==> src/rtl/tail_light_pkg.sv <==
// rtl/tail_light_pkg.sv - shared state type and lamp-pattern helpers for tail_light_seq
package tail_light_pkg;

  typedef enum logic [1:0] {
    IDLE   = 2'd0,
    LEFT   = 2'd1,
    RIGHT  = 2'd2,
    HAZARD = 2'd3
  } state_e;

  // Patterns are built at a fixed maximum width and truncated by the user to N_LAMPS.
  localparam int MAX_LAMPS = 32;

  function automatic int step_w(input int n_lamps);
    return $clog2(n_lamps + 1);
  endfunction

  function automatic logic [MAX_LAMPS-1:0] fill_lsb(input int k);
    logic [MAX_LAMPS-1:0] p;
    p = '0;
    for (int i = 0; i < MAX_LAMPS; i++) begin
      if (i < k) p[i] = 1'b1;
    end
    return p;
  endfunction

  function automatic logic [MAX_LAMPS-1:0] fill_msb(input int k, input int n_lamps);
    logic [MAX_LAMPS-1:0] p;
    p = '0;
    for (int i = 0; i < MAX_LAMPS; i++) begin
      if (i < n_lamps && i >= n_lamps - k) p[i] = 1'b1;
    end
    return p;
  endfunction

endpackage

==> src/rtl/tail_light_seq_prescaler.sv <==
// rtl/tail_light_seq_prescaler.sv - step-rate prescaler, one pulse every TICK_DIV cycles
module tick_prescaler #(
  parameter int TICK_DIV = 4
) (
  input  logic clk,
  input  logic rst_n,
  input  logic clr,
  output logic step_pulse
);

  localparam int CNT_W = (TICK_DIV > 1) ? $clog2(TICK_DIV) : 1;
  localparam logic [CNT_W-1:0] CNT_LAST = CNT_W'(TICK_DIV - 1);

  logic [CNT_W-1:0] cnt_q, cnt_d;

  assign step_pulse = (cnt_q == CNT_LAST);

  always_comb begin
    cnt_d = cnt_q + CNT_W'(1);
    if (clr || step_pulse) cnt_d = '0;
  end

  always_ff @(posedge clk or negedge rst_n) begin
    if (!rst_n) cnt_q <= '0;
    else        cnt_q <= cnt_d;
  end

endmodule

==> src/rtl/tail_light_seq.sv <==
// rtl/tail_light_seq.sv - sequential turn/hazard/brake tail-light controller
module tail_light_seq
  import tail_light_pkg::*;
#(
  parameter int N_LAMPS  = 3,
  parameter int TICK_DIV = 4
) (
  input  logic               clk,
  input  logic               rst_n,
  input  logic               left,
  input  logic               right,
  input  logic               hazard,
  input  logic               brake,
  output logic [N_LAMPS-1:0] tl,
  output logic [N_LAMPS-1:0] tr,
  output logic               busy
);

  localparam int STEP_W = step_w(N_LAMPS);
  localparam logic [STEP_W-1:0] STEP_LAST = STEP_W'(N_LAMPS);

  state_e              state_q, state_d, eff;
  logic [STEP_W-1:0]   step_q, step_d;
  logic [N_LAMPS-1:0]  tl_q, tl_d, tr_q, tr_d;
  logic                busy_q, busy_d;
  logic                step_pulse, clr;

  // The prescaler restarts on every state entry and is held clear while idle.
  assign clr = (state_q == IDLE) || (state_d != state_q);

  tick_prescaler #(.TICK_DIV(TICK_DIV)) u_prescaler (
    .clk        (clk),
    .rst_n      (rst_n),
    .clr        (clr),
    .step_pulse (step_pulse)
  );

  always_comb begin
    eff = IDLE;
    if (hazard || (left && right)) eff = HAZARD;
    else if (left)                 eff = LEFT;
    else if (right)                eff = RIGHT;
  end

  always_ff @(posedge clk or negedge rst_n) begin
    if (!rst_n) begin
      state_q <= IDLE;
      step_q  <= '0;
      tl_q    <= '0;
      tr_q    <= '0;
      busy_q  <= 1'b0;
    end else begin
      state_q <= state_d;
      step_q  <= step_d;
      tl_q    <= tl_d;
      tr_q    <= tr_d;
      busy_q  <= busy_d;
    end
  end

  // Only hazard preempts; everything else is re-evaluated at the wrap.
  always_comb begin
    state_d = state_q;
    step_d  = step_q;
    case (state_q)
      IDLE: begin
        state_d = eff;
        step_d  = '0;
      end
      default: begin
        if (hazard && state_q != HAZARD) begin
          state_d = HAZARD;
          step_d  = '0;
        end else if (step_pulse) begin
          if (step_q == STEP_LAST) begin
            step_d  = '0;
            state_d = eff;
          end else begin
            step_d = step_q + STEP_W'(1);
          end
        end
      end
    endcase
  end

  always_comb begin
    tl_d   = brake ? '1 : '0;
    tr_d   = brake ? '1 : '0;
    busy_d = (state_d != IDLE);
    case (state_d)
      LEFT:   tl_d = N_LAMPS'(fill_msb(int'(step_d), N_LAMPS));
      RIGHT:  tr_d = N_LAMPS'(fill_lsb(int'(step_d)));
      HAZARD: begin
        tl_d = N_LAMPS'(fill_msb(int'(step_d), N_LAMPS));
        tr_d = N_LAMPS'(fill_lsb(int'(step_d)));
      end
      default: ;
    endcase
  end

  assign tl   = tl_q;
  assign tr   = tr_q;
  assign busy = busy_q;

endmodule

==> config.mk <==
export PLATFORM = ihp-sg13g2
export DESIGN_NAME = tail_light_seq
export DESIGN_NICKNAME = d
export VERILOG_FILES = /design/src/rtl/tail_light_pkg.sv /design/src/rtl/tail_light_seq_prescaler.sv /design/src/rtl/tail_light_seq.sv
export SDC_FILE = /design/constraint.sdc
export NUM_CORES = 1
export LEC_CHECK = 0
export BUFFER_PORTS_ARGS = -buffer_cell sg13g2_buf_4
export CAP_MARGIN = 40
export CORE_AREA = 18 18 81 84
export CTS_CLUSTER_DIAMETER = 50
export DETAILED_ROUTE_END_ITERATION = 8
export DIE_AREA = 0 0 99 102
export SLEW_MARGIN = 10
export SYNTH_ARGS = -nofsm -noshare
export SYNTH_HDL_FRONTEND = slang
export SYNTH_HIERARCHICAL = 1
export SYNTH_SLANG_ARGS = --single-unit
==> constraint.sdc <==
create_clock -name clk -period 2.56 [get_ports clk]
set_input_delay 0.256 -clock clk [delete_from_list [all_inputs] [get_ports clk]]
set_output_delay 0.256 -clock clk [all_outputs]
set_load 0.02 [all_outputs]
==> results of run 1 <==
## Yosys cell counts (2+ instances only)
master	count	share of area (%)
sg13g2_xnor2_1	3	4.0
sg13g2_nor3_1	4	3.4
sg13g2_nand2_1	2	1.3
sg13g2_mux2_1	6	10
sg13g2_a21oi_1	4	3.4
sg13g2_nor2_1	5	3.4
sg13g2_o21ai_1	6	5.0
sg13g2_dfrbpq_1	13	59
sg13g2_and2_1	2	1.7
sg13g2_inv_1	3	1.5
## cell families after synthesis
group                     after synthesis
AOI/OAI and AO/OA                      11
xor gates and xnor gates                3
buffers and inverters                   4
DFF                                    13
muxes                                   6
and+or+nand+nor                        19
## routing by layer
layer / global-route usage (%) / share of wire [%] / routed length, um / vias to the layer above
Metal1: - / - / - / 233
Metal2: 6.770 / 61 / 953 / 165
Metal3: 3.122 / 36 / 570 / 12
Metal4: 0 / 3.1 / 48 / 0
Metal5: 0 / 0 / 0 / -
## worst reg2reg max path, stage by stage (launching register included)
cell             delay, ns
sg13g2_dfrbpq_1       0.22
sg13g2_and2_1         0.14
sg13g2_nand3_1        0.23
sg13g2_and2_1         0.15
sg13g2_o21ai_1        0.21
sg13g2_mux2_1         0.21
## how the worst max path moves through the flow
stage                                    start  endpoint  slack, ns  cells past startpoint
after floorplan           u_prescaler/cnt_q[0]     tr[1]       1.43                      5
after global placement    u_prescaler/cnt_q[0]     tr[1]       1.35                      5
after detailed placement  u_prescaler/cnt_q[0]     tr[1]       1.32                      5
after CTS                 u_prescaler/cnt_q[0]     tr[0]       1.27                      5
after global routing      u_prescaler/cnt_q[0]     tr[0]       1.18                      5
final                     u_prescaler/cnt_q[0]     tr[0]       1.29                      5
## area by class of cell
class | count | share of cell area [%]
clock inverters | 1 | 0.4231
repair buffers | 13 | 14.10
clock buffers | 3 | 2.116
flip-flops and latches | 13 | 49.51
multi-input cells | 39 | 32.58
inverters | 3 | 1.269
## flip-flops by register name, indices dropped and copies added (netlist names)
register / cells
u_prescaler/cnt_q: 2
busy: 1
tl: 3
step_q: 2
tr: 3
state_q: 2
## through the flow
step | utilization (%) | instances | power, W | hold slack [ns]
2_1_floorplan | - | 56 | 0.0005691 | 0.2557
3_3_place_gp | 31.27 | 68 | 0.0006476 | 0.2648
3_5_place_dp | 31.27 | 68 | 0.0006493 | 0.2748
4_1_cts | 32.08 | 72 | 0.0007136 | 0.2694
5_1_grt | 32.08 | 72 | 0.0007459 | 0.2670
6_report | 32.08 | 72 | 0.0007045 | 0.2778
## power by group through the flow
stage	Combinational (W)	Clock [W]	Sequential [W]
after floorplan	0.000134	0	0.000435
after global placement	0.000231	0	0.000416
after detailed placement	0.000231	0	0.000418
after CTS	0.000234	0.0000656	0.000414
after global routing	0.000256	0.0000711	0.000419
final	0.000229	0.0000625	0.000413
==> impl_summary.log, run 1 <==
[metrics] outcome: finished clean
[metrics] Hold Buf Count CTS: 0
[metrics] data arrival time of the critical path: 1.33 ns
[metrics] initial antenna violation count: 0
[metrics] internal power summed over all cells: around 0.00054 W
[metrics] type of the most critical hold path: primary input to asynchronous set/reset pin
[metrics] most frequent standard cell in the layout excluding fill and tap cells: sg13g2_dfrbpq_1
[metrics] die span in y: just over 100 um
[metrics] GP Congestion: 0.4518
[metrics] clock latency at the later pin of the worst-skew pair: ~0.17 ns
[metrics] post-synthesis cell area: about 1100 um^2
[metrics] count of input and output buffers: 12
[metrics] total number of placement rows: 17
[metrics] final setup vio count: 0
[metrics] Core Box Area: 4010 um^2
[metrics] count of boundary I/O pins: 13
[metrics] minimum setup slack after placement: 1.320 ns
[metrics] worst reg2reg endpoint: tr[0]
[metrics] Area Overhead vs Synth: 18.96%
[metrics] cts repair resizes: 0
[metrics] final hold violations: 0
[metrics] achievable frequency: 785.9 MHz
[metrics] period utilization: 49.70%
[metrics] Crit path required time: 2.62 ns
[metrics] clock tree from TritonCTS: built
[metrics] number of pins exceeding their max-slew limit in the final report: 0
[metrics] total of fill cells in the finished design: between 200 and 300
[metrics] XOR/XNOR Fraction of Synth Area: a little over 4%
[metrics] buffer type at the clock tree root: sg13g2_buf_2
[metrics] Die Span X: 99 um
[metrics] IR drop worst, VDD: 2419 uV
[metrics] detailed placer's ending HPWL: around 1300 um
[metrics] FF-to-FF path depth: 5
[metrics] largest family of logic cells by synthesized area: simple AND/OR/NAND/NOR gates
[metrics] Critical Path Start Type: flip-flop
[metrics] kind of cell adding the most delay to the critical path: simple AND/OR/NAND/NOR gates
[metrics] predominant post-synthesis flop cell: sg13g2_dfrbpq_1
[metrics] routed wire length: 1573 um
[metrics] post-synthesis net count: a little over 60
[metrics] commonest cells after routing, fill and taps aside: 13 x sg13g2_dfrbpq_1, 12 x sg13g2_buf_4, 6 x sg13g2_o21ai_1, 6 x sg13g2_mux2_1, 5 x sg13g2_nor2_1
[metrics] Tap Cells: 0
[metrics] fraction of power spent switching nets: 23.84%
[metrics] vias in the first global route: 419
[metrics] Seq cells post-synth: 13
[metrics] final setup TNS: 0 ns
[metrics] share of post-route cells with drive strength above 1: 22.22%
[metrics] count of routing violations after the opening detailed-route iteration: 29
[metrics] simple-gate portion of the synthesized area: 15.27%
[metrics] largest net degree at the start of global routing: 9
[metrics] maximum capacitance violations: 0
[metrics] setup slack on the worst flop-to-flop path: 1.29 ns
[metrics] post-CTS setup-driven buffer insertion count: 0
[metrics] R2R Path Start: u_prescaler/cnt_q[0]
[metrics] clock network fraction of total power: between 8 and 9%
[metrics] Leak Pwr: 175.4 nW
[metrics] critical-path maximum fanout: 7
[metrics] power share of the combinational group: 32.6%
[metrics] power share of the sequential group: 58.6%
[metrics] first-pass GRT wire length: 2534 um
[metrics] sequential fraction of the synthesis area: between 50% and 60%
[metrics] detail-routed via count per cell: 5.694
[metrics] clock tree skew after final layout: 0.004999 ns
[metrics] Top cell by count, worst path: sg13g2_and2_1
[metrics] DR DRC count: 0
[metrics] critical path capture point type: flip-flop
[metrics] TritonCTS sink count: 13
[metrics] cell area power density: 547.6 nW/um^2
[metrics] compound-gate portion of the synthesized area: 9.393%
[metrics] unrepaired setup endpoints after global routing: false
[metrics] mean area per synthesized cell: roughly 19 um^2
[metrics] global router's overall resource usage: 2.378%
[metrics] remaining max-slew budget at the tightest pin: 90.78%
[metrics] CTS clk-pin slew, worst paths: 0.07 ns
[metrics] routed wirelength normalized by instance count: 21.85 um
[metrics] number of optimization iterations in the first detailed-route pass: 4
[metrics] Cell variety after synth: 18
[metrics] area taken by multi-input logic gates: roughly 420 um^2
[metrics] largest incremental delay on the critical path: 0.23 ns
[metrics] NetSw: roughly 0.00017 W
[metrics] critical path cell sequence: and2_1, nand3_1, and2_1, o21ai_1, mux2_1
[metrics] number of buffers created by CTS: 3
[metrics] Worst Path Class, Setup: flip-flop to flip-flop
[metrics] minimum clock period: 1.272 ns
[metrics] Post-Layout Inst Area: ~1300 um^2
[metrics] FF+latch area: 636.9 um^2
[metrics] placed cell areas: 1254 um^2
[metrics] GR Overflow Total: 0
[metrics] worst setup slack after layout: 1.288 ns
[metrics] multiplexer area fraction after synthesis: 10.07%
[metrics] pin slew with the least headroom to its limit: ~0.23 ns
[metrics] Longest Clk Path Bufs: 2
[metrics] pins over their fanout limit: 0
[metrics] number of nets at the end of the flow: just under 80
[metrics] Die ar.: 10100 um^2
[metrics] instance count of the mapped netlist: 56
[metrics] effective utilization at floorplan: 26.97%
[metrics] vias: 410
[metrics] count of inserted antenna diode cells: 0
[metrics] Slowest cell on crit path: sg13g2_nand3_1
[metrics] number of warnings issued by yosys: 4
[metrics] # H-tree levels: 1
[metrics] Crit path buffers/inverters: 0
[metrics] number of routed nets with antenna violations: 0
Power figures use the tool's default switching activity.
==> inputs of run 2 (changes only) <==
==> constraint.sdc (replaced) <==
create_clock -name clk -period 1.1 [get_ports clk]
set_input_delay 0.11 -clock clk [delete_from_list [all_inputs] [get_ports clk]]
set_output_delay 0.11 -clock clk [all_outputs]
set_load 0.02 [all_outputs]
==> impl_summary.log, run 2 (synthesized netlist as in run 1, its figures left out) <==
[metrics] detailed placer's ending HPWL: 1328 um
[metrics] R2R Path Start: u_prescaler/cnt_q[1]
[metrics] fraction of Metal3 tracks used by global routing: between 3 and 4%
[metrics] Crit path required time: 1.17 ns
[metrics] depth of the worst hold-timing path: 3
[metrics] Leak Pwr: approximately 170 nW
[metrics] Tap Cells: 0
[metrics] minimum clock period: 1.047 ns
[metrics] power share of the sequential group: 55.9%
[metrics] share of post-route cells with drive strength above 1: 28.40%
[metrics] IR drop worst, VDD: 5867 uV
[metrics] core occupancy in the finished layout: 34.25%
[metrics] GR Overflow Total: 0
[metrics] routed wirelength normalized by instance count: between 20 and 25 um
[metrics] die span in y: roughly 100 um
[metrics] detail-routed via count per cell: ~6
[metrics] achievable frequency: 955.4 MHz
[metrics] clock network fraction of total power: a little under 9%
[metrics] Worst Path Class, Setup: flip-flop to flip-flop
[metrics] outcome: finished clean
[metrics] Die ar.: 10100 um^2
[metrics] FF+latch area: 640.5 um^2
[metrics] start point of the worst hold path: left
[metrics] Die Span X: 99 um
[metrics] final setup vio count: 0
[metrics] global route hottest layer: Metal2
[metrics] type of the most critical hold path: primary input to flip-flop
[metrics] first-pass GRT wire length: between 2000 and 3000 um
[metrics] clock tree from TritonCTS: built
[metrics] clock latency at the later pin of the worst-skew pair: 0.17 ns
[metrics] most frequent standard cell in the layout excluding fill and tap cells: sg13g2_buf_4
[metrics] final hold violations: 0
[metrics] GP Congestion: 0.4355
[metrics] maximum capacitance violations: 0
[metrics] period utilization: 95.15%
[metrics] Hold Path Sink: busy
[metrics] vias: roughly 480
[metrics] global router's overall resource usage: 2.566%
[metrics] FF-to-FF path depth: 8
[metrics] effective utilization at floorplan: a little over a quarter
[metrics] data arrival time of the critical path: around 1.1 ns
[metrics] count of boundary I/O pins: 13
[metrics] critical path capture point type: flip-flop
[metrics] Core Box Area: approximately 4000 um^2
[metrics] NetSw: 0.0004287 W
[metrics] count of input and output buffers: 12
[metrics] critical path cell sequence: and2_2, nand3_1, buf_2, buf_2, o21ai_1, o21ai_1, a22oi_1, nor2_1
[metrics] pins over their fanout limit: 0
[metrics] total number of placement rows: 17
[metrics] area taken by multi-input logic gates: 426.4 um^2
[metrics] buffer type at the clock tree root: sg13g2_buf_2
[metrics] Critical Path Start Type: flip-flop
[metrics] DR DRC count: 0
[metrics] worst reg2reg endpoint: u_prescaler/cnt_q[1]
[metrics] number of pins exceeding their max-slew limit in the final report: 0
[metrics] power share of the combinational group: about a third
[metrics] largest incremental delay on the critical path: 0.21 ns
[metrics] commonest cells after routing, fill and taps aside: 13 x sg13g2_buf_4, 11 x sg13g2_dfrbpq_1, 7 x sg13g2_buf_1
[metrics] number of routed nets with antenna violations: 0
[metrics] critical-path maximum fanout: 5
[metrics] GRT Metal4 Usage: 0%
[metrics] number of buffers created by CTS: 3
[metrics] pin slew with the least headroom to its limit: 0.2121 ns
[metrics] Slowest cell on crit path: sg13g2_dfrbpq_2
[metrics] count of inserted antenna diode cells: 0
[metrics] minimum setup slack after placement: -0.003041 ns
[metrics] TritonCTS sink count: 13
[metrics] initial antenna violation count: 0
[metrics] CTS clk-pin slew, worst paths: approximately 0.07 ns
[metrics] total of fill cells in the finished design: between 200 and 300
[metrics] routed wire length: ~1800 um
[metrics] vias in the first global route: 467
[metrics] unrepaired setup endpoints after global routing: true
[metrics] global routing usage on Metal2: under 10%
[metrics] worst setup slack after layout: 0.05336 ns
[metrics] cell area power density: 1258 nW/um^2
[metrics] # H-tree levels: 1
[metrics] worst setup path startpoint: u_prescaler/cnt_q[1]
[metrics] internal power summed over all cells: 0.001299 W
[metrics] Longest Clk Path Bufs: 2
[metrics] setup slack on the worst flop-to-flop path: about 0.053 ns
[metrics] fraction of power spent switching nets: around a quarter
[metrics] count of routing violations after the opening detailed-route iteration: 39
[metrics] number of nets at the end of the flow: just under 90
[metrics] Area Overhead vs Synth: 27.01%
[metrics] remaining max-slew budget at the tightest pin: 91.54%
[metrics] largest net degree at the start of global routing: 9
[metrics] number of optimization iterations in the first detailed-route pass: 4
[metrics] clock tree skew after final layout: between 0.0008 and 0.0009 ns
==> run 2: cell types whose count changed in the layout (fill, tap and decap cells not counted), sizes merged <==
cell / before / now
buf: 16 / 25
==> run 2: timing repair <==
item	4_1_cts	5_1_grt
endpoints found under the setup margin	3	6
resized for setup	3	2
setup buffers	0	8
hold buffers	0	0
pin swaps	1	2
gates cloned	0	0
==> run 2: worst max path at each step <==
stage,to,slack (ns),depth (start not counted)
final,u_prescaler/cnt_q[1],0.05,8
after global routing,u_prescaler/cnt_q[1],-0.03,8
after CTS,tl[1],0.006,6
after detailed placement,tl[1],-0.003,6
after global placement,tl[1],0.02,6
after floorplan,tr[1],-0.006,5
==> run 2: worst max-delay path, delay by kind of cell (launching register included) <==
family | cells | cell delay, ns
and+or+nand+nor | 3 | 0.26
DFF | 1 | 0.21
AOI/OAI and AO/OA | 3 | 0.27
buffers and inverters | 2 | 0.20
==> run 2: area by class of cell <==
type	instances	area share, %
clock inverters	1	0.3963
inverters	3	1.189
flip-flops and latches	13	46.63
repair buffers	22	18.76
multi-input cells	39	31.04
clock buffers	3	1.982
==> run 2: power by group through the flow <==
stage | Clock [W] | Combinational (W) | Sequential, W
after global placement | 0 | 0.000553 | 0.000971
after detailed placement | 0 | 0.000549 | 0.000975
after floorplan | 0 | 0.000315 | 0.00101
final | 0.000154 | 0.000608 | 0.000967
after CTS | 0.000158 | 0.000555 | 0.000967
after global routing | 0.000177 | 0.000671 | 0.000982
==> run 2: per-stage QoR <==
| stage | power (W) | setup TNS (ns) | hold slack, ns | instance area, um^2 | cells |
|---|---|---|---|---|---|
| after global placement | 0.001523 | 0 | 0.2662 | 1263 | 69 |
| after detailed placement | 0.001524 | -0.005476 | 0.2736 | 1263 | 69 |
| final | 0.001728 | 0 | 0.1345 | 1374 | 81 |
| after CTS | 0.001680 | 0 | 0.1311 | 1301 | 73 |
| after floorplan | 0.001328 | -0.01807 | 0.2070 | 1083 | 56 |
| after global routing | 0.001829 | -0.05107 | 0.1191 | 1374 | 81 |
==> run 2: routing by layer <==
| layer | up-vias | wire [um] |
|---|---|---|
| Metal1 | 253 | - |
| Metal2 | 223 | 1206 |
| Metal3 | 0 | 589 |
| Metal4 | 0 | 0 |
| Metal5 | - | 0 |
